[config.mk]
export PLATFORM = ihp-sg13g2
export DESIGN_NAME = result_mem_writer
export DESIGN_NICKNAME = d
export VERILOG_FILES = /design/src/rtl/result_mem_writer.sv
export SDC_FILE = /design/constraint.sdc
export NUM_CORES = 1
export LEC_CHECK = 0
export BUFFER_PORTS_ARGS = -buffer_cell sg13g2_buf_2
export CAP_MARGIN = 10
export CORE_MARGIN = 17
export CORE_UTILIZATION = 45
export CTS_BUF_LIST = sg13g2_buf_8
export CTS_CLUSTER_SIZE = 8
export DETAILED_ROUTE_END_ITERATION = 8
export PLACE_DENSITY = 0.75
export SETUP_SLACK_MARGIN = 0.3
export SKIP_LAST_GASP = 1
export SYNTH_ARGS = -nofsm -noshare
export SYNTH_HDL_FRONTEND = slang
export SYNTH_SLANG_ARGS = --single-unit
[constraint.sdc]
create_clock -name clk -period 1.2 [get_ports clk]
set_input_delay 0.06 -clock clk [delete_from_list [all_inputs] [get_ports clk]]
set_output_delay 0.06 -clock clk [all_outputs]
set_load 0.1 [all_outputs]
[src/rtl/result_mem_writer.sv]
// Write side of the result frame memory: takes a valid/ready pixel stream and writes
// one pixel per word at sequential addresses, framed by a start/busy/done FSM.
module result_mem_writer #(
  parameter int IMG_WIDTH  = 480,
  parameter int IMG_HEIGHT = 640,
  parameter int ADDR_W     = 19,
  parameter int DATA_W     = 32
) (
  input  logic              clk,
  input  logic              rst,
  input  logic              start,
  input  logic              pix_valid,
  input  logic [7:0]        pix_data,
  input  logic              pix_eol,
  output logic              pix_ready,
  output logic              mem_we,
  output logic [ADDR_W-1:0] mem_addr,
  output logic [DATA_W-1:0] mem_wdata,
  output logic              busy,
  output logic              done,
  output logic              line_err,
  output logic [9:0]        row,
  output logic [9:0]        col
);

  typedef enum logic [1:0] {
    S_IDLE = 2'd0,
    S_RUN  = 2'd1,
    S_LAST = 2'd2,
    S_DONE = 2'd3
  } state_t;

  localparam logic [9:0]        COL_LAST   = 10'(IMG_WIDTH - 1);
  localparam logic [9:0]        ROW_LAST   = 10'(IMG_HEIGHT - 1);
  localparam logic [ADDR_W-1:0] FRAME_LAST = ADDR_W'(IMG_WIDTH * IMG_HEIGHT - 1);
  localparam logic [ADDR_W-1:0] ADDR_ONE   = ADDR_W'(1);

  state_t              state_r;
  state_t              next_s;
  logic                pix_ready_r;
  logic                busy_r;
  logic                done_r;
  logic                mem_we_r;
  logic [ADDR_W-1:0]   mem_addr_r;
  logic [DATA_W-1:0]   mem_wdata_r;
  logic [ADDR_W-1:0]   addr_r;
  logic [9:0]          row_r;
  logic [9:0]          col_r;
  logic                line_err_r;
  logic                xfer_s;
  logic                col_last_s;
  logic                row_last_s;
  logic                frame_start_s;

  assign xfer_s        = pix_valid & pix_ready_r;
  assign col_last_s    = (col_r == COL_LAST);
  assign row_last_s    = (row_r == ROW_LAST);
  assign frame_start_s = (state_r == S_IDLE) & start;

  // Next-state decode for the frame FSM
  always_comb begin
    next_s = state_r;
    case (state_r)
      S_IDLE: begin
        if (start) next_s = S_RUN;
        else       next_s = S_IDLE;
      end
      S_RUN: begin
        if (xfer_s && row_last_s && col_last_s) next_s = S_LAST;
        else                                    next_s = S_RUN;
      end
      S_LAST:  next_s = S_DONE;
      S_DONE:  next_s = S_IDLE;
      default: next_s = S_IDLE;
    endcase
  end

  // State register with status outputs registered from the next state
  always_ff @(posedge clk) begin
    if (rst) begin
      state_r     <= S_IDLE;
      pix_ready_r <= 1'b0;
      busy_r      <= 1'b0;
      done_r      <= 1'b0;
    end else begin
      state_r     <= next_s;
      pix_ready_r <= (next_s == S_RUN);
      busy_r      <= (next_s == S_RUN) || (next_s == S_LAST);
      done_r      <= (next_s == S_DONE);
    end
  end

  // Write port, frame counters and sticky line-alignment error
  always_ff @(posedge clk) begin
    if (rst) begin
      mem_we_r    <= 1'b0;
      mem_addr_r  <= '0;
      mem_wdata_r <= '0;
      addr_r      <= '0;
      row_r       <= 10'd0;
      col_r       <= 10'd0;
      line_err_r  <= 1'b0;
    end else begin
      mem_we_r <= xfer_s;
      if (frame_start_s) begin
        addr_r     <= '0;
        row_r      <= 10'd0;
        col_r      <= 10'd0;
        line_err_r <= 1'b0;
      end else if (xfer_s) begin
        mem_addr_r  <= addr_r;
        mem_wdata_r <= {{(DATA_W-8){1'b0}}, pix_data};
        // Saturate at the last word so the address can never leave the frame
        if (addr_r != FRAME_LAST) addr_r <= addr_r + ADDR_ONE;
        if (col_last_s) begin
          col_r <= 10'd0;
          row_r <= row_r + 10'd1;
        end else begin
          col_r <= col_r + 10'd1;
        end
        if (pix_eol != col_last_s) line_err_r <= 1'b1;
      end
    end
  end

  assign pix_ready = pix_ready_r;
  assign busy      = busy_r;
  assign done      = done_r;
  assign mem_we    = mem_we_r;
  assign mem_addr  = mem_addr_r;
  assign mem_wdata = mem_wdata_r;
  assign line_err  = line_err_r;
  assign row       = row_r;
  assign col       = col_r;

endmodule

# Word level (Yosys, flattened, before mapping)
# Index checks and enable logic that the tools add are counted.
[word_totals]
regBits = 73
input_bits = 13
word_cells = 40
[classes]
addsub = 3
eq_ne = 10
n_mux = 4
bitwise_logic = 3
reduce_logical = 9
[op_table]
columns = ["operator", "n"]
rows = [
  ["$add 10x1->10 const B", 2],
  ["$add 19x1->19 const B", 1],
  ["$ne 19x19->1 const B", 1],
  ["$eq 10x10->1 const B", 1],
  ["$eq 10x9->1 const B", 1],
  ["$mux 10", 1],
  ["$eq 2x2->1 const B", 4],
  ["$pmux 2 s4", 1],
  ["$reduce_and 2->1", 4],
  ["$eq 2x1->1 const B", 2],
  ["$and 1x1->1", 2],
  ["$logic_and 1x1->1", 2],
  ["$logic_not 2->1", 1],
  ["$mux 2", 1],
  ["$reduce_or 2->1", 1],
  ["$logic_or 1x1->1", 1],
  ["$mux 1", 1],
  ["$ne 1x1->1", 1],
  ["$not 1->1", 1],
]

# Depth between registers and ports, before layout
# Gate-level depths: netlist (run 1).
[depth]
depth_word = 7
mapped_depth = 6
ltp_nobuf = 5

# Worst setup path before layout (run 1)
# Ideal clock, no wire load.
[synth_path]
path_kind = "reg-to-reg"
start = "register col_r[1], in the netlist col[1]"
end = "register row_r[6], in the netlist row[6]"
setup_ns = 0.124
arrival_time_ns = 1.463
t_required_ns = 1.076
setup_slack_ns = -0.387
path_stages_with_launch = 6
n_path_buf = 0
synth_period_minus_slack_ns = 1.587
path_cell_list = "dfrbpq_1 -> nand4_1 -> or4_2 -> nor4_2 -> xnor2_1 -> nor2_1"
[synth_between]
elab_chain_cells = 2
[synth_rtl]
columns = ["element", "line_no", "text"]
rows = [
  ["start: declaration", "48", "logic [9:0] col_r;"],
  ["start signal: assignment", "119", "col_r <= col_r + 10'd1;"],
  ["$eq 10x9->1", "56", "assign col_last_s = (col_r == COL_LAST);"],
  ["$reduce_and 2->1 (no line)", "-", ""],
  ["end signal: assignment", "117", "row_r <= row_r + 10'd1;"],
  ["end: declaration", "47", "logic [9:0] row_r;"],
]
# No other way between the ends.
# A chain may end at the register's enable or synchronous reset.

# Worst setup path after layout (run 1)
[layout_path]
start = "register addr_r[2]"
end = "register addr_r[5]"
[layout_between]
elab_chain_cells = 2
[layout_rtl]
columns = ["element", "line_no", "text"]
rows = [
  ["start: declaration", "46", "logic [ADDR_W-1:0] addr_r;"],
  ["start signal: assignment", "114", "if (addr_r != FRAME_LAST) addr_r <= addr_r + ADDR_ONE;"],
  ["parallel branches: the longest is 2 deep, another holds $add 19x1->19", "-", ""],
]
# Several ways; the timed one is not identified.

==> flow_metrics.py, run 1 <==
metrics = {
    "run_status": {
        "status": "finished, violations left",
        "violations": "max-fanout violations",
    },
    "synthesis": {
        "synth_compound_area_share_pct": 6.99,
        "synthDistinctLibCells": 31,
        "synth_mux_area_share_pct": 0.564,
        "synth_ff_type": "dfrbpq_1",
        "synth_xor_area_share_pct": 6.09,
        "syn_inst": 390,
        "syn_area_sq_um": 6440,
        "yosys.area_share.simple_pct": 25.3,
        "synth_warnings": 1,
        "seq_area_frac_synth_pct": 55.6,
        "post_synth.cell_area_avg_sq_um": 16.5,
        "synth_comb_area_leader": "simple AND/OR/NAND/NOR gates",
        "ys_ff_latch": 73,
    },
    "power_and_ir_drop": {
        "power_mw": 5.57,
        "leakagePower_nw": 333,
        "ir_drop_uv": 6890,
        "p_per_area_nw_per_um2": 575,
    },
    "routing": {
        "wl_um": 13700,
        "detail-route-antenna-nets": 0,
        "drt_first_pass_iters": 4,
        "drt_iter0_markers": 126,
        "viasPerCell": 4.93,
        "routedWlPerCell_um": 21.2,
        "route.vias.total": 3188,
        "drc": 0,
    },
    "sta": {
        "fin_tns_setup_ns": 0,
        "setup_viol": 0,
        "finClkSkew_ns": 0.00487,
        "fin_crit_sh_pct": 91.4,
        "min_period_ns": 1.10,
        "rsz0062_at_grt": "true",
        "hold_slack_ns": 0.00404,
        "tightest_slew_ns": 0.222,
        "maxSlewViolCount": 0,
        "drv_fanout": 1,
        "slew_headroom_pct": 91.1,
        "timing.fmax_mhz": 912,
        "hold_viol": 0,
    },
    "grt": {
        "antenna_found_initial": 0,
        "metal4_usage_pct": 0.155,
        "grt_overflow": 0,
        "top_usage_layer": "Metal2",
        "grt_pass1_vias": 3242,
        "grt_max_degree": 17,
        "grt_pass1_wl_um": 20500,
        "gr-usage-metal2_pct": 20.1,
        "grt_use_metal3_pct": 11.0,
        "grtUsageTotal_pct": 7.55,
    },
    "die": {
        "dieWidth_um": 154,
        "floorplan.initialDensity_pct": 46.1,
        "die-area_sq_um": 23600,
        "design.core.area_sq_um": 13900,
        "io_pins": 89,
        "rows": 31,
        "die-height_um": 154,
        "n_tap_cell": 0,
    },
    "hold_path": {
        "min_path_type": "input pin to register",
    },
    "setup_path": {
        "cp_data_required_time_ns": 1.30,
        "r2r_slack_ns": 0.10,
        "worstPathArrival_ns": 1.20,
        "crit_path_start_kind": "register",
        "critical-path-top-delay-family": "simple AND/OR/NAND/NOR gates",
        "cp_max_fo": 7,
        "cp-end-kind": "register",
        "path_cells": "nand4_1, buf_1, buf_2, nor2_2, and3_2, or3_1, a21oi_1",
        "crit_buf_inv": 2,
        "cpMaxStageDelayCell": "and3_2",
        "path_class": "register to register",
        "slowest_delay_ns": 0.22,
    },
    "final_layout": {
        "layout_commonest_cell": "buf_2",
        "syn_to_final_growth_pct": 50.3,
        "post-route-util_pct": 69.3,
        "final_cell_mix": "84 x buf_2, 73 x tiehi, 63 x nand2_2",
        "drive_gt1_share_pct": 41.6,
        "final_nets": 646,
        "n_antenna_cell": 0,
    },
    "cts": {
        "cts_tree": "built",
        "root_buffer": "buf_8",
        "cts_buffer_depth": 2,
        "clk_latency_ns": 0.23,
        "cts_buffers": 17,
        "htree_num_levels": 4,
        "clkSinkCount": 73,
        "clk_pin_slew_worst_paths_ns": 0.03,
    },
    "placed_design": {
        "portBuffers": 64,
        "gp_congestion": 0.510,
        "dpl.hpwl_um": 9430,
    },
    "job": {
        "maxCapViolations": 0,
    },
}
## tightest hold or removal path: stages
cell and delay [ns]:
buf_2 0.06, nand2_2 0.03, a21oi_2 0.04
## synthesized netlist by cell type, types with 2 or more instances
master | instances | area share [%]
nand2_1 | 76 | 8.6
dfrbpq_1 | 73 | 56
nor2_1 | 49 | 5.5
buf_1 | 39 | 4.4
a21oi_1 | 36 | 5.1
xnor2_1 | 16 | 3.6
nand3_1 | 13 | 1.8
xor2_1 | 11 | 2.5
o21ai_1 | 9 | 1.3
inv_1 | 8 | 0.68
nand4_1 | 8 | 1.4
nor3_1 | 8 | 1.1
nand2b_1 | 5 | 0.70
and2_1 | 4 | 0.56
nor2b_1 | 4 | 0.56
nor4_1 | 4 | 0.68
nor4_2 | 4 | 1.4
or3_1 | 4 | 0.79
or4_1 | 3 | 0.68
a21oi_2 | 2 | 0.45
and3_1 | 2 | 0.39
mux2_1 | 2 | 0.56
or2_1 | 2 | 0.28
## cell families after synthesis
group | count (synthesis)
mux | 2
flops | 73
other cells | 2
simple gates | 190
compound gates | 48
xor+xnor | 27
buf+inv | 48
## where the power goes
| group | internal, mW | switching (mW) | total, mW |
|---|---|---|---|
| combinational | 0.123 | 0.349 | 0.472 |
| clock | 1.07 | 0.692 | 1.76 |
| sequential | 3.32 | 0.00957 | 3.33 |
## final cells by class
class / instances / area, sq um
Tie cell: 97 / 704
Sequential cell: 73 / 3620
Clock buffer: 17 / 401
Multi-Input combinational cell: 267 / 3010
Clock inverter: 15 / 81.6
Fill cell: 647 / 4280
Inverter: 8 / 43.5
Timing Repair Buffer: 169 / 1810
## flip-flops by register name (all words and copies together) (netlist names)
signal and cells:
addr_r 19, busy 1, col 10, done 1
line_err 1, mem_addr 19, mem_wdata 8, mem_we 1
pix_ready 1, row 10, state_r 2
## metal layers
layer | part of all wire, % | wire length [um] | vias to the layer above
Metal1 | - | - | 1727
Metal2 | 58 | 7960 | 1395
Metal3 | 39 | 5360 | 66
Metal4 | 2.8 | 390 | 0
Metal5 | 0 | 0 | -
## worst paths after layout
kind / from / end / depth (start not counted)
min reg2reg: mem_addr[8] / mem_addr[8] / 2
min: pix_data[7] / mem_wdata[7] / 3
max: addr_r[2] / addr_r[5] / 7
max reg2reg: addr_r[2] / addr_r[5] / 7
## repair_timing
action | 4_1_cts | 5_1_grt
hold endpoints to repair | 4 | 0
endpoints found under the setup margin | 70 | 70
hold buffers | 4 | 0
gates cloned | 0 | 0
gates resized for setup | 54 | 76
pin swaps | 44 | 42
setup buffers | 36 | 22
## per-stage QoR
stage | instances | instance area, sq um | setup WS [ns]
after floorplan | 485 | 7480 | -0.0981
after global placement | 552 | 7990 | 0.0606
after detailed placement | 552 | 7990 | 0.0424
after CTS | 624 | 9080 | 0.0898
after global routing | 646 | 9670 | 0.0172
final | 646 | 9670 | 0.104
Power figures use the tool's default switching activity.
==> inputs of run 2 (changes only) <==
--- a/config.mk
+++ b/config.mk
@@ -5,6 +5,7 @@
 export SDC_FILE = /design/constraint.sdc
 export NUM_CORES = 1
 export LEC_CHECK = 0
+export ABC_AREA = 1
 export BUFFER_PORTS_ARGS = -buffer_cell sg13g2_buf_2
 export CAP_MARGIN = 10
 export CORE_MARGIN = 17
==> run 2 against run 1 <==
  * The flow finishes with violations (max-fanout violations, negative setup slack)
  * Core utilization up 0.70 points
  * Global-route usage down 0.17 points
  * Highest routed layer unchanged
  * Design area down 3.0%
  * Largest power group unchanged
  * Register-to-register slack worse by 0.16 ns
  * Critical path depth up 1
  * Synthesized cell count up 5.9%
  * Setup slack worse by 0.16 ns
  * Critical path type unchanged
  * Die area down 1.3%
  * Via count up 0.19%
  * Clock skew up 0.0038 ns
  * Power up 4.2%
==> flow_metrics.py, run 2 <==
metrics = {
    "synthesis": {
        "synthTopCellsByCount": "73 x dfrbpq_1, 65 x inv_1, 48 x a21oi_1, 44 x nor2_1, 36 x buf_1",
        "yosysMostFrequentCell": "dfrbpq_1",
        "synth_warnings": 1,
        "syn_area_sq_um": 6330,
        "synthDistinctLibCells": 24,
        "netlist.area_leader.share_pct": 56.5,
        "synth_area_leaders": "dfrbpq_1 57%, a21oi_1 6.9%, inv_1 5.6%",
        "ys_ff_latch": 73,
        "synth_ff_type": "dfrbpq_1",
        "post_synth.cell_area_avg_sq_um": 15.3,
        "seq_area_frac_synth_pct": 56.5,
        "synth.largest_area_cell": "dfrbpq_1",
        "syn_inst": 413,
    },
    "sta": {
        "slew_headroom_pct": 91.0,
        "maxSlewViolCount": 0,
        "setup_viol": 4,
        "hold_viol": 0,
        "fin_tns_setup_ns": -0.129,
        "fin_crit_sh_pct": 105,
        "min_period_ns": 1.26,
        "drv_fanout": 1,
        "timing.fmax_mhz": 794,
        "tightest_slew_ns": 0.227,
        "rsz0062_at_grt": "true",
        "finClkSkew_ns": 0.00865,
        "worst_slack_ns": -0.0596,
    },
    "routing": {
        "route.vias.total": 3194,
        "detail-route-antenna-nets": 0,
        "routedWlPerCell_um": 19.6,
        "viasPerCell": 4.77,
        "wl_um": 13100,
        "drt_iter0_markers": 216,
        "drc": 0,
        "drt_first_pass_iters": 4,
    },
    "hold_path": {
        "min_path_type": "input pin to register",
        "whs_path_depth": 2,
        "min_to": "state_r[0]",
        "hold_path.startpoint": "rst",
    },
    "power_and_ir_drop": {
        "leakagePower_nw": 316,
        "ir_drop_uv": 9080,
        "p_per_area_nw_per_um2": 618,
    },
    "setup_path": {
        "cp_data_required_time_ns": 1.31,
        "r2r_slack_ns": -0.06,
        "path_class": "register to register",
        "cp-end-kind": "register",
        "rr_worst_depth": 8,
        "regToRegStartpoint": "addr_r[8]",
        "crit_path_start_kind": "register",
        "worstPathArrival_ns": 1.37,
        "worstReg2RegEnd": "addr_r[18]",
        "cp_max_fo": 4,
    },
    "run_status": {
        "violations": "max-fanout violations, negative setup slack",
        "status": "finished, violations left",
    },
    "die": {
        "design.core.area_sq_um": 13400,
        "die-height_um": 153,
        "die-area_sq_um": 23300,
        "rows": 30,
        "n_tap_cell": 0,
        "floorplan.initialDensity_pct": 47.2,
        "dieWidth_um": 153,
        "io_pins": 89,
    },
    "placed_design": {
        "gp_congestion": 0.493,
        "dpl.hpwl_um": 8970,
        "portBuffers": 64,
    },
    "job": {
        "maxCapViolations": 0,
    },
    "cts": {
        "hold_buffers": 0,
        "cts_buffers": 17,
        "cts_tree": "built",
        "root_buffer": "buf_8",
        "htree_num_levels": 4,
        "clkSinkCount": 73,
        "cts_buffer_depth": 2,
        "clk_pin_slew_worst_paths_ns": 0.03,
        "clk_latency_ns": 0.23,
    },
    "final_layout": {
        "final_cell_mix": "79 x buf_2, 73 x tiehi, 72 x buf_1",
        "syn_to_final_growth_pct": 48.2,
        "n_antenna_cell": 0,
        "final_nets": 669,
        "layout_commonest_cell": "buf_2",
        "drive_gt1_share_pct": 35.0,
        "post-route-util_pct": 70.0,
    },
    "grt": {
        "grt_pass1_wl_um": 19800,
        "grtUsageTotal_pct": 7.38,
        "grt_pass1_vias": 3258,
        "antenna_found_initial": 0,
        "grt_overflow": 0,
        "grt_max_degree": 17,
    },
}
==> run 2: cell types whose count changed in the layout (fill, tap and decap cells not counted), sizes merged, moves of 10 or more <==
cell	change
nor3	+27
xnor2	-11
inv	+57
a21oi	+10
o21ai	+23
nand2	-36
==> run 2: critical path, cell delays in order, from the launching register on <==
cell      delay [ns]
dfrbpq_1        0.19
nand2_1         0.07
or2_1           0.14
nor3_2          0.12
nand4_1         0.17
nor3_2          0.12
buf_2           0.13
nand4_1         0.11
nor2b_1         0.10
==> run 2: kinds of logic after synthesis <==
logic type      after synthesis  synth area share [%]
buf+inv                     101                  9.72
other cells                   2                 0.229
flops                        73                  56.5
compound gates               81                  11.7
simple gates                149                  20.2
xor+xnor                      7                  1.61
==> run 2: layout make-up <==
| cell class | count | area, sq um |
|---|---|---|
| timing repair buffer | 165 | 1700 |
| multi-input combinational | 237 | 2480 |
| inverter | 65 | 386 |
| sequential | 73 | 3620 |
| clock inverter | 15 | 81.6 |
| fill | 618 | 4010 |
| clock buffer | 17 | 401 |
| tie | 97 | 704 |
==> run 2: layer usage <==
metal | GRT usage [%] | routed length [um] | up-vias
Metal1 | - | - | 1752
Metal2 | 18.9 | 7370 | 1364
Metal3 | 11.3 | 5310 | 78
Metal4 | 0.352 | 411 | 0
Metal5 | 0 | 0 | -
==> run 2: power breakdown <==
part           total (mW)  switching [mW]  internal (mW)
Sequential           3.39          0.0172           3.38
Clock                1.76           0.694           1.07
Combinational       0.641           0.505          0.137
==> run 2: metrics by stage <==
step	worst slack [ns]	std cells	area, sq um	hold slack (ns)	total power, mW
finish	-0.0596	669	9380	0.0188	5.80
global placement	-0.00161	583	7790	0.243	3.98
detailed placement	-0.0739	583	7790	0.251	3.98
global route	-0.162	669	9380	0.0125	5.97
CTS	0.0294	649	8840	0.00431	5.78
floorplan	-0.185	508	7130	0.189	3.90
==> run 2: repair_timing <==
item | in CTS | in global routing
setup buffers | 34 | 20
pin swaps | 26 | 23
gates resized for setup | 64 | 62
endpoints found under the setup margin | 70 | 70
==> run 2: how the worst max path moves through the flow <==
stage	from	endpoint	slack, ns	cells after the start
floorplan	pix_ready	row[3]	-0.18	9
finish	addr_r[8]	addr_r[18]	-0.06	8
detailed placement	addr_r[5]	addr_r[16]	-0.07	10
global placement	addr_r[5]	addr_r[18]	-0.002	9
CTS	pix_ready	row[3]	0.03	9
global route	addr_r[3]	addr_r[18]	-0.16	9
